### config.mk
export PLATFORM = ihp-sg13g2
export DESIGN_NAME = mux_nway_pipe
export DESIGN_NICKNAME = d
export VERILOG_FILES = /design/src/rtl/mux_nway_pipe_pkg.sv /design/src/rtl/mux_nway_pipe_rr_pick.sv /design/src/rtl/mux_nway_pipe.sv
export SDC_FILE = /design/constraint.sdc
export NUM_CORES = 1
export LEC_CHECK = 0
export CORE_MARGIN = 24
export CORE_UTILIZATION = 35
export DETAILED_ROUTE_END_ITERATION = 12
export DONT_BUFFER_PORTS = 1
export RECOVER_POWER = 50
export SLEW_MARGIN = 15
export SYNTH_ARGS = -nofsm -noshare
export SYNTH_HDL_FRONTEND = slang
export SYNTH_HIERARCHICAL = 1
export SYNTH_SLANG_ARGS = --single-unit
### constraint.sdc
create_clock -name clk -period 3.4 [get_ports clk]
set_input_delay 0.51 -clock clk [delete_from_list [all_inputs] [get_ports clk]]
set_output_delay 0.51 -clock clk [all_outputs]
set_load 0.03 [all_outputs]
### src/rtl/mux_nway_pipe_pkg.sv
// Shared constants for mux_nway_pipe: mode encodings and lock FSM states.
package mux_nway_pipe_pkg;

    localparam logic MUX_MODE_MANUAL = 1'b0;
    localparam logic MUX_MODE_RR     = 1'b1;

    typedef enum logic {
        LK_UNLOCKED = 1'b0,
        LK_LOCKED   = 1'b1
    } lock_st_t;

endpackage

### src/rtl/mux_nway_pipe_rr_pick.sv
// Rotating-priority search: first set req bit at or after ptr, wrapping mod CH.
// Purely combinational; ptr must be below CH.
module mux_nway_pipe_rr_pick
    import mux_nway_pipe_pkg::*;
#(
    parameter int CH    = 4,
    parameter int SEL_W = $clog2(CH)
) (
    input  logic [CH-1:0]    req,
    input  logic [SEL_W-1:0] ptr,
    output logic [SEL_W-1:0] gnt_idx,
    output logic             gnt_vld
);

    logic [CH-1:0] rot;
    logic [SEL_W:0] sum;

    always_comb begin
        rot     = CH'({req, req} >> ptr);
        gnt_idx = '0;
        gnt_vld = 1'b0;
        sum     = '0;
        // Scan high to low so the lowest rotated offset wins.
        for (int i = CH - 1; i >= 0; i--) begin
            if (rot[i]) begin
                sum     = {1'b0, ptr} + (SEL_W+1)'(i);
                gnt_vld = 1'b1;
            end
        end
        if (sum >= (SEL_W+1)'(CH)) begin
            sum = sum - (SEL_W+1)'(CH);
        end
        gnt_idx = sum[SEL_W-1:0];
    end

endmodule

### src/rtl/mux_nway_pipe.sv
// CH:1 stream mux (manual select or round-robin) into one output register; `MUX_LOCK_EN adds packet lock.
// Latency 1 cycle, 1 beat/cycle while out_ready is high.
// Backpressure: a full register with out_ready low holds and drops every in_ready bit.
module mux_nway_pipe
    import mux_nway_pipe_pkg::*;
#(
    parameter int WIDTH = 8,
    parameter int CH    = 4,
    parameter int SEL_W = $clog2(CH)
) (
    input  logic                clk,
    input  logic                rst,
    input  logic                mode,
    input  logic [SEL_W-1:0]    sel,
    input  logic [CH*WIDTH-1:0] in_data,
    input  logic [CH-1:0]       in_valid,
    output logic [CH-1:0]       in_ready,
    output logic [WIDTH-1:0]    out_data,
    output logic [SEL_W-1:0]    out_ch,
    output logic                out_valid,
    input  logic                out_ready
`ifdef MUX_LOCK_EN
    ,
    input  logic [CH-1:0]       in_last,
    output logic                out_last
`endif
);

    // Channel vectors padded to 2**SEL_W so an out-of-range select reads zero.
    localparam int NP = 1 << SEL_W;

    logic [NP-1:0]    vpad;
    logic [WIDTH-1:0] chd [NP];
    logic [SEL_W-1:0] ptr, ptr_nxt, rr_idx, gnt;
    logic             rr_vld, gnt_vld, load, xfer, adv;

    assign vpad = NP'(in_valid);

    for (genvar i = 0; i < NP; i++) begin : g_chd
        if (i < CH) begin : g_ch
            assign chd[i] = in_data[i*WIDTH +: WIDTH];
        end else begin : g_pad
            assign chd[i] = '0;
        end
    end

    mux_nway_pipe_rr_pick #(.CH(CH), .SEL_W(SEL_W)) u_rr_pick (
        .req     (in_valid),
        .ptr     (ptr),
        .gnt_idx (rr_idx),
        .gnt_vld (rr_vld)
    );

`ifdef MUX_LOCK_EN
    lock_st_t         lock_st;
    logic [SEL_W-1:0] lock_ch;
    logic [NP-1:0]    lpad;

    assign lpad = NP'(in_last);
`endif

    always_comb begin
        gnt     = sel;
        gnt_vld = vpad[sel];
        if (mode == MUX_MODE_RR) begin
            gnt     = rr_idx;
            gnt_vld = rr_vld;
        end
`ifdef MUX_LOCK_EN
        if (lock_st == LK_LOCKED) begin
            gnt     = lock_ch;
            gnt_vld = vpad[lock_ch];
        end
`endif
    end

    assign load     = !out_valid || out_ready;
    assign xfer     = load && gnt_vld && !rst;
    assign in_ready = xfer ? (CH'(1) << gnt) : '0;
    assign ptr_nxt  = (gnt == SEL_W'(CH - 1)) ? '0 : gnt + 1'b1;

`ifdef MUX_LOCK_EN
    // Round-robin moves on only at packet boundaries.
    assign adv = xfer && (mode == MUX_MODE_RR) && lpad[gnt];
`else
    assign adv = xfer && (mode == MUX_MODE_RR);
`endif

    always_ff @(posedge clk) begin
        if (rst) begin
            out_valid <= 1'b0;
            out_data  <= '0;
            out_ch    <= '0;
            ptr       <= '0;
        end else begin
            if (xfer) begin
                out_valid <= 1'b1;
                out_data  <= chd[gnt];
                out_ch    <= gnt;
            end else if (out_ready) begin
                out_valid <= 1'b0;
            end
            if (adv) begin
                ptr <= ptr_nxt;
            end
        end
    end

`ifdef MUX_LOCK_EN
    always_ff @(posedge clk) begin
        if (rst) begin
            lock_st  <= LK_UNLOCKED;
            lock_ch  <= '0;
            out_last <= 1'b0;
        end else if (xfer) begin
            out_last <= lpad[gnt];
            case (lock_st)
                LK_UNLOCKED: begin
                    if (!lpad[gnt]) begin
                        lock_st <= LK_LOCKED;
                        lock_ch <= gnt;
                    end
                end
                LK_LOCKED: begin
                    if (lpad[gnt]) begin
                        lock_st <= LK_UNLOCKED;
                    end
                end
                default: lock_st <= LK_UNLOCKED;
            endcase
        end
    end
`endif

endmodule
==> results.py, run 1 <==
metrics = {
    "place": {
        "gp_congestion": 0.601,
        "hpwlAfterDp_microns": 3810,
        "port_buffers": 0,
    },
    "drt": {
        "via_per_inst": 6.56,
        "wl_metal2_microns": 2360,
        "drt_iter0_drc": 84,
        "drt-pass1-iter-count": 4,
        "vias": 728,
        "drtAntennaViolNets": 0,
        "drcViolationCount": 0,
        "wl_per_cell_microns": 40.1,
        "routed_wl_microns": 4450,
        "metal3_length_microns": 2060,
        "wl_metal4_microns": 33,
    },
    "sta": {
        "finalHoldViolations": 0,
        "finalMaxSlewViolations": 0,
        "drv_fanout": 0,
        "finalCriticalPeriod_ps": 2130,
        "tns_ps": 0,
        "fin_skew_ps": 1.15,
        "period_share": 0.627,
        "max-slew-margin-rel": 0.793,
        "max_freq_ghz": 0.469,
        "rsz0062_at_grt": "no",
        "worst_pin_slew_ps": 519,
        "setup_viol": 0,
    },
    "setup_path": {
        "critical_path_class": "in -> out",
        "path_buf_inv": 1,
        "cp_data_arrival_time_ps": 1620,
        "crit_slowest_cell": "nor3_1",
        "cp.required_ps": 2890,
        "cpPeakStageDelay_ps": 420,
        "worstRegToRegCells": 8,
        "end_kind": "output port",
        "cp_max_fo": 8,
        "path_delay_family": "simple AND/OR/NAND/NOR gates",
        "r2r-start": "ptr[1]",
        "start_kind": "input port",
        "reg2reg_to": "out_data[0]",
        "r2r_slack_ps": 1620,
        "path_cells": "nand2b_1 -> o21ai_1 -> a221oi_1 -> mux2_2 -> buf_1 -> nor3_1",
    },
    "global_routing": {
        "grt_pass1_wl_microns": 6150,
        "track_usage": 0.0410,
        "grt_pass1_vias": 749,
        "grt_overflow_total": 0,
        "antenna_found_initial": 0,
        "grt_max_degree": 17,
    },
    "synthesis": {
        "synth_area_sq_mm": 0.00182,
        "synthCells": 97,
        "synth_seq_cells": 13,
        "postSynthAreaPerCell_sq_um": 18.8,
        "yosysSeqAreaShare": 0.349,
        "synth-xor-area-share": 0.00796,
        "post_synth_num_cell_types": 25,
        "synth_comb_area_leader": "multiplexers",
        "synth_mux_area_frac": 0.249,
        "synth_simple_gate_area_share": 0.182,
        "yosys_warnings": 4,
        "synth-compound-area-share": 0.133,
    },
    "pwr": {
        "power_uw": 378,
        "power_density_mw_per_mm2": 202,
        "total_leakage_power_nw": 197,
        "ir_worst_vdd_v": 0.000431,
    },
    "final_layout": {
        "syn2layout_area_growth_pct": 2.49,
        "multiInputGateArea_sq_mm": 0.00104,
        "layout.nets": 154,
        "drive_gt1_frac": 0.0631,
        "num_antenna_cells": 0,
        "area.sequential_sq_um": 637,
        "fill_cells": 310,
    },
    "cts": {
        "cts_tree": "built",
        "root_buffer": "buf_4",
        "htree_levels": 1,
        "cts_buffers": 3,
        "cts_setup_buffers": 0,
        "clkLatencyLatePin_ps": 170,
        "clk_pin_slew_worst_paths_ps": 50,
        "hold_buffers": 0,
        "clock_path_buffers": 2,
        "clock_sinks": 13,
        "cts.repair.resized": 0,
    },
    "outcome": {
        "outcome": "finished clean",
    },
    "floorplan": {
        "die_h_microns": 120,
        "boundaryPins": 57,
        "rows": 18,
        "dieArea_sq_mm": 0.0144,
        "die_w_microns": 120,
        "tap_cells": 0,
        "start_util": 0.372,
        "coreArea_sq_mm": 0.00490,
    },
    "min_path": {
        "hold_end": "ptr[1]",
        "worstHoldPathCells": 1,
        "min-delay-start": "rst",
        "hp-class": "in -> reg",
    },
    "run": {
        "drv_cap": 0,
    },
}
## worst reg2reg max path, stage by stage, from the launching register on
cell,delay [ps]
dfrbpq_1,270
nor2b_2,160
a21oi_1,50
a221oi_1,190
mux2_1,260
buf_1,300
mux4_1,300
nand3b_1,50
a21oi_1,70
## cell usage in the layout, fill, tap and decap left out, drive strengths merged, types with 3 or more instances in the layout
master	count
inv	3
dfrbpq	13
nor2	4
mux2	8
a221oi	3
nor2b	6
a21oi	12
tiehi	13
buf	8
nor3	5
o21ai	10
nand3b	9
mux4	8
nand2b	5
## report_power, final
group	internal [mW]	switching, mW	total, mW
Combinational	0.0418	0.0321	0.0740
Sequential	0.221	0.0161	0.238
Clock	0.0335	0.0330	0.0666
## cell usage after synthesis
cell | number | area [sq um]
mux2_2 | 2 | 39.9
o21ai_1 | 10 | 90.7
nand2_1 | 1 | 7.26
and2_1 | 1 | 9.07
mux2_1 | 6 | 109
nand2b_1 | 4 | 36.3
mux4_1 | 8 | 305
or4_1 | 1 | 14.5
nor2b_1 | 5 | 45.4
buf_4 | 1 | 14.5
dfrbpq_1 | 13 | 637
nand2b_2 | 1 | 14.5
a21oi_1 | 12 | 109
xor2_1 | 1 | 14.5
buf_8 | 4 | 94.3
nor2b_2 | 1 | 12.7
buf_1 | 1 | 7.26
nor2_2 | 1 | 10.9
a221oi_1 | 3 | 43.5
nand3b_1 | 9 | 114
tiehi | 1 | 7.26
buf_2 | 1 | 9.07
nor2_1 | 3 | 21.8
nor3_1 | 5 | 45.4
inv_1 | 2 | 10.9
## registers in the layout (all words and copies together) (netlist names)
name and cells:
out_ch 2, out_data 8, out_valid 1, ptr 2
## stage by stage
stage	area, sq um	cells	hold WS (ps)	setup WS, ps	util
finish	1870	111	383	1270	0.381
floorplan	1910	109	375	1480	-
global placement	1820	107	396	1280	0.372
global route	1870	111	378	1150	0.381
detailed placement	1820	107	403	1240	0.372
CTS	1870	111	385	1230	0.382
## how the worst max path moves through the flow
stage,start,to,cells past startpoint
floorplan,in_valid[3],in_ready[2],8
global placement,in_valid[3],in_ready[0],6
detailed placement,in_valid[3],in_ready[0],6
CTS,in_valid[3],in_ready[0],6
global route,ptr[1],in_ready[0],5
finish,in_valid[3],in_ready[0],6
## routing by layer
layer | global-route usage | share of wire
Metal2 | 0.103 | 0.53
Metal3 | 0.0656 | 0.46
Metal4 | 0 | 0.0074
Metal5 | 0 | 0
## logic make-up after synthesis
logic type	after synthesis
and+or+nand+nor	32
AOI/OAI and AO/OA	25
muxes	16
DFF	13
buffers and inverters	9
xor gates and xnor gates	1
other	1
## area by class of cell
type / count / share of cell area
multi-input cells: 74 / 0.557
repair buffers: 5 / 0.0194
clock buffers: 3 / 0.0233
flip-flops and latches: 13 / 0.341
tie cells: 13 / 0.0505
inverters: 2 / 0.00583
clock inverters: 1 / 0.00291
Power figures use the tool's default switching activity.
==> run 2: changes to the inputs <==
ABC_AREA = 1   (was not set)
clock period = 2.2 ns   (was 3.4 ns; I/O delays follow)
==> results.py, run 2 <==
metrics = {
    "setup_path": {
        "crit_slowest_cell": "nor2_1",
        "path_cells": "buf_1 -> nand2_1 -> nand2_2 -> inv_2 -> nor2_2 -> nor2b_1 -> nand2b_1 -> nand2b_2 -> nor2_2 -> nand2_1 -> nand2_1 -> nand4_1 -> nor2_1",
        "worst-path-stages": 13,
        "reg2reg_to": "out_data[6]",
        "r2r_slack_ps": 480,
        "r2r-start": "ptr[0]",
        "cp-endpoint": "in_ready[2]",
        "cp.required_ps": 1870,
        "end_kind": "output port",
        "cp_max_fo": 7,
        "critical_path_class": "reg -> out",
        "cp_common_cell": "nand2_1",
        "cp_data_arrival_time_ps": 1650,
        "worstRegToRegCells": 17,
        "cpPeakStageDelay_ps": 300,
        "startpoint": "ptr[0]",
        "path_delay_family": "simple AND/OR/NAND/NOR gates",
        "path_buf_inv": 2,
        "start_kind": "register",
    },
    "cts": {
        "hold_buffers": 0,
        "clock_path_buffers": 2,
        "root_buffer": "buf_4",
        "clkLatencyLatePin_ps": 170,
        "clk_pin_slew_worst_paths_ps": 50,
        "htree_levels": 1,
        "cts_tree": "built",
        "clock_sinks": 13,
        "cts_buffers": 3,
    },
    "synthesis": {
        "yosys.area.top_type": "dfrbpq_1",
        "synthCells": 195,
        "yosysMostFrequentCell": "nand2_1",
        "post_synth_num_cell_types": 20,
        "synth_area_sq_mm": 0.00224,
        "synth_flop_cell": "dfrbpq_1",
        "synth_seq_cells": 13,
        "yosys_warnings": 4,
        "yosysSeqAreaShare": 0.285,
        "postSynthAreaPerCell_sq_um": 11.5,
        "synth_top_area_frac": 0.285,
        "synth_area_leaders": "dfrbpq_1, nand2_1, nand3_1, nand2_2, nor2_1",
        "synth_commonest_cells": "nand2_1, nand3_1, nor2_1",
    },
    "drt": {
        "metal3_length_microns": 2380,
        "wl_per_cell_microns": 23.6,
        "wl_metal2_microns": 2700,
        "drt_iter0_drc": 55,
        "drt-pass1-iter-count": 4,
        "drtAntennaViolNets": 0,
        "vias": 1141,
        "via_per_inst": 5.23,
        "wl_metal4_microns": 66,
        "drcViolationCount": 0,
        "routed_wl_microns": 5140,
    },
    "place": {
        "numPlacedInstances": 213,
        "port_buffers": 0,
        "place_area_sq_mm": 0.00234,
        "gp_congestion": 0.535,
        "hpwlAfterDp_microns": 4570,
    },
    "final_layout": {
        "layout_commonest_cell": "nand2_1",
        "top_register": "out_data",
        "syn2layout_area_growth_pct": 6.74,
        "drive_gt1_frac": 0.165,
        "largest_reg_flops": 8,
        "fin_area_sq_mm": 0.00239,
        "fin_cells": 218,
        "fin_util": 0.396,
        "mostFrequentLayoutCells": "nand2_1, nand3_1, nor2_1",
        "num_antenna_cells": 0,
        "reg_top3": "out_data (8), out_ch (2), ptr (2)",
        "layout.nets": 261,
    },
    "floorplan": {
        "die_h_microns": 128,
        "start_util": 0.371,
        "tap_cells": 0,
        "rows": 20,
        "coreArea_sq_mm": 0.00602,
        "die_w_microns": 128,
        "boundaryPins": 57,
        "dieArea_sq_mm": 0.0164,
    },
    "global_routing": {
        "grt_overflow_total": 0,
        "antenna_found_initial": 0,
        "track_usage": 0.0427,
        "grt_pass1_wl_microns": 7710,
        "grt_pass1_vias": 1189,
        "grt_max_degree": 9,
    },
    "sta": {
        "finalCriticalPeriod_ps": 1980,
        "rsz0062_at_grt": "no",
        "max_freq_ghz": 0.506,
        "tns_ps": 0,
        "finalHoldViolations": 0,
        "setup_viol": 0,
        "whs_ps": 201,
        "drv_fanout": 0,
        "worst_pin_slew_ps": 309,
        "finalMaxSlewViolations": 0,
        "fin_skew_ps": 0.540,
        "period_share": 0.898,
        "max-slew-margin-rel": 0.877,
    },
    "pwr": {
        "total_leakage_power_nw": 229,
        "power_density_mw_per_mm2": 280,
        "ir_worst_vdd_v": 0.00111,
    },
    "min_path": {
        "hp-class": "in -> reg",
    },
    "run": {
        "drv_cap": 0,
    },
    "outcome": {
        "outcome": "finished clean",
    },
}
run 2: worst min path at each step:
| stage | start | end | cells after the start |
|---|---|---|---|
| floorplan | ptr[1] | ptr[1] | 2 |
| finish | rst | out_ch[1] | 1 |
| global route | rst | out_ch[0] | 1 |
| global placement | ptr[0] | ptr[0] | 2 |
| CTS | rst | out_valid | 1 |
| detailed placement | ptr[0] | ptr[0] | 2 |
run 2: layout make-up:
cell class	instances	area, sq um
clock buffer	3	43.5
clock inverter	1	5.44
fill	423	3640
inverter	13	88.9
multi-input combinational	161	1420
sequential	13	637
tie	13	94.3
timing repair buffer	14	102
run 2: metrics by stage:
stage	power (mW)	setup WS [ps]
floorplan	0.537	554
global placement	0.569	435
detailed placement	0.572	383
CTS	0.676	185
global route	0.710	11.0
finish	0.669	224
run 2: logic make-up after synthesis:
| group | count (synthesis) | share of synthesized area |
|---|---|---|
| AND/OR/NAND/NOR | 152 | 0.595 |
| flip-flops | 13 | 0.285 |
| XOR/XNOR | 2 | 0.0130 |
| other | 1 | 0.00325 |
| buffers and inverters | 20 | 0.0755 |
| AO/OA/AOI/OAI | 7 | 0.0284 |
run 2: report_power, final:
| part | total [mW] | switching, mW | internal, mW |
|---|---|---|---|
| Clock | 0.104 | 0.0518 | 0.0517 |
| Combinational | 0.187 | 0.118 | 0.0694 |
| Sequential | 0.378 | 0.0296 | 0.348 |
| Total | 0.669 | 0.199 | 0.469 |
run 2: what timing repair did:
action	4_1_cts	5_1_grt
setup buffers	0	1
gates resized for setup	0	0
endpoints found under the setup margin	0	1
run 2: routing by layer:
layer   part of all wire  vias to the layer above  track usage
Metal2              0.52                      477        0.102
Metal5                 0                        -            0
Metal3              0.46                        6       0.0716
Metal1                 -                      658            -
Metal4             0.013                        0            0
==> run 3: changes to the inputs <==
CELL_PAD_IN_SITES_DETAIL_PLACEMENT = 0   (was not set)
CELL_PAD_IN_SITES_GLOBAL_PLACEMENT = 2   (was not set)
PLACE_DENSITY_LB_ADDON = 0.1   (was not set)
==> results.py, run 3 (same netlist as run 2, synthesis figures left out) <==
metrics = {
    "outcome": {
        "outcome": "finished clean",
    },
    "sta": {
        "tns_ps": 0,
        "period_share": 0.958,
        "max-slew-margin-rel": 0.866,
        "max_freq_ghz": 0.474,
        "whs_ps": 207,
        "finalHoldViolations": 0,
        "fin_skew_ps": 2.00,
        "finalMaxSlewViolations": 0,
        "drv_fanout": 0,
        "worst_pin_slew_ps": 335,
        "setup_viol": 0,
        "finalCriticalPeriod_ps": 2110,
        "rsz0062_at_grt": "yes",
    },
    "final_layout": {
        "syn2layout_area_growth_pct": 6.09,
        "drive_gt1_frac": 0.177,
        "reg_top3": "out_data (8), out_ch (2), ptr (2)",
        "fill_cells": 416,
        "area.sequential_sq_um": 637,
        "layout.nets": 258,
        "fin_cells": 215,
        "fin_util": 0.394,
        "layout_commonest_cell": "nand2_1",
        "largest_reg_flops": 8,
        "num_antenna_cells": 0,
        "multiInputGateArea_sq_mm": 0.00142,
        "mostFrequentLayoutCells": "nand2_1, nand3_1, nor2_1",
        "top_register": "out_data",
    },
    "pwr": {
        "power_density_mw_per_mm2": 281,
        "p_sw_frac": 0.296,
        "total_leakage_power_nw": 231,
        "ir_worst_vdd_v": 0.00212,
        "p_int_uw": 469,
        "power_uw": 667,
        "clkPwrFrac": 0.148,
        "p_switching_uw": 197,
        "combPwrFrac": 0.283,
        "p_seq_frac": 0.569,
    },
    "setup_path": {
        "cp_common_cell": "nand2_1",
        "cp_max_fo": 6,
        "startpoint": "ptr[0]",
        "cp.required_ps": 1870,
        "r2r-start": "ptr[0]",
        "crit_slowest_cell": "nor2_1",
        "end_kind": "output port",
        "cpPeakStageDelay_ps": 350,
        "cp_data_arrival_time_ps": 1780,
        "path_delay_family": "simple AND/OR/NAND/NOR gates",
        "critical_path_class": "reg -> out",
        "start_kind": "register",
        "path_buf_inv": 1,
        "path_cells": "buf_1 -> nand2_1 -> nand2_2 -> nand2_1 -> nand2_2 -> nand2_2 -> nand2_1 -> nand2_1 -> nand2_1 -> nand2_1 -> nand2_1 -> nand4_1 -> nor2_1",
    },
    "drt": {
        "drt_iter0_drc": 28,
        "drtAntennaViolNets": 0,
        "via_per_inst": 5.28,
        "drcViolationCount": 0,
        "vias": 1136,
        "wl_per_cell_microns": 25.2,
        "drt-pass1-iter-count": 4,
        "routed_wl_microns": 5430,
    },
    "floorplan": {
        "die_h_microns": 128,
        "boundaryPins": 57,
        "start_util": 0.371,
        "dieArea_sq_mm": 0.0164,
        "coreArea_sq_mm": 0.00602,
        "tap_cells": 0,
        "rows": 20,
        "die_w_microns": 128,
    },
    "global_routing": {
        "grt_max_degree": 9,
        "grt_overflow_total": 0,
        "antenna_found_initial": 0,
        "track_usage": 0.0453,
        "grt_pass1_wl_microns": 8010,
        "grt_pass1_vias": 1221,
    },
    "cts": {
        "htree_levels": 1,
        "clock_sinks": 13,
        "clk_pin_slew_worst_paths_ps": 40,
        "clock_path_buffers": 2,
        "cts_buffers": 3,
        "hold_buffers": 0,
        "cts_tree": "built",
        "root_buffer": "buf_4",
        "clkLatencyLatePin_ps": 170,
    },
    "place": {
        "hpwlAfterDp_microns": 4820,
        "port_buffers": 0,
        "gp_congestion": 0.531,
        "numPlacedInstances": 211,
    },
    "min_path": {
        "min-delay-start": "rst",
        "hp-class": "in -> reg",
    },
    "run": {
        "drv_cap": 0,
    },
}
-- run 3: through the flow --
stage	setup slack, ps	cell area [sq um]
5_1_grt	-64.8	2370
2_1_floorplan	554	2320
3_5_place_dp	308	2320
6_report	92.0	2370
3_3_place_gp	356	2320
4_1_cts	109	2370
-- run 3: worst paths after layout --
path / end / slack (ps) / cells after the start
worst max register to register: out_data[4] / 410 / 18
worst max-delay path: in_ready[1] / 90 / 13
worst min register to register: ptr[0] / 380 / 2
worst min-delay path: out_ch[0] / 210 / 1
-- run 3: cell type report --
cell class / instances / share of cell area
clock buffers: 3 / 0.0184
clock inverters: 1 / 0.00230
inverters: 13 / 0.0375
multi-input cells: 161 / 0.600
flip-flops and latches: 13 / 0.269
tie cells: 13 / 0.0398
repair buffers: 11 / 0.0337
-- run 3: power groups by stage --
stage	combinational [mW]	clock (mW)	sequential, mW
after floorplan	0.158	0	0.379
final	0.189	0.0989	0.379
after CTS	0.191	0.101	0.381
after global routing	0.215	0.109	0.382
after global placement	0.186	0	0.384
after detailed placement	0.190	0	0.385
-- run 3: timing repair --
item,in CTS,in global routing
setup buffers,0,0
resized for setup,0,0
setup endpoints to repair,0,2
-- run 3: routing by layer --
metal / GRT usage / up-vias / wire length, microns
Metal5: 0 / - / 0
Metal4: 0 / 0 / 10
Metal3: 0.0862 / 6 / 2930
Metal2: 0.0956 / 480 / 2490
Metal1: - / 650 / -
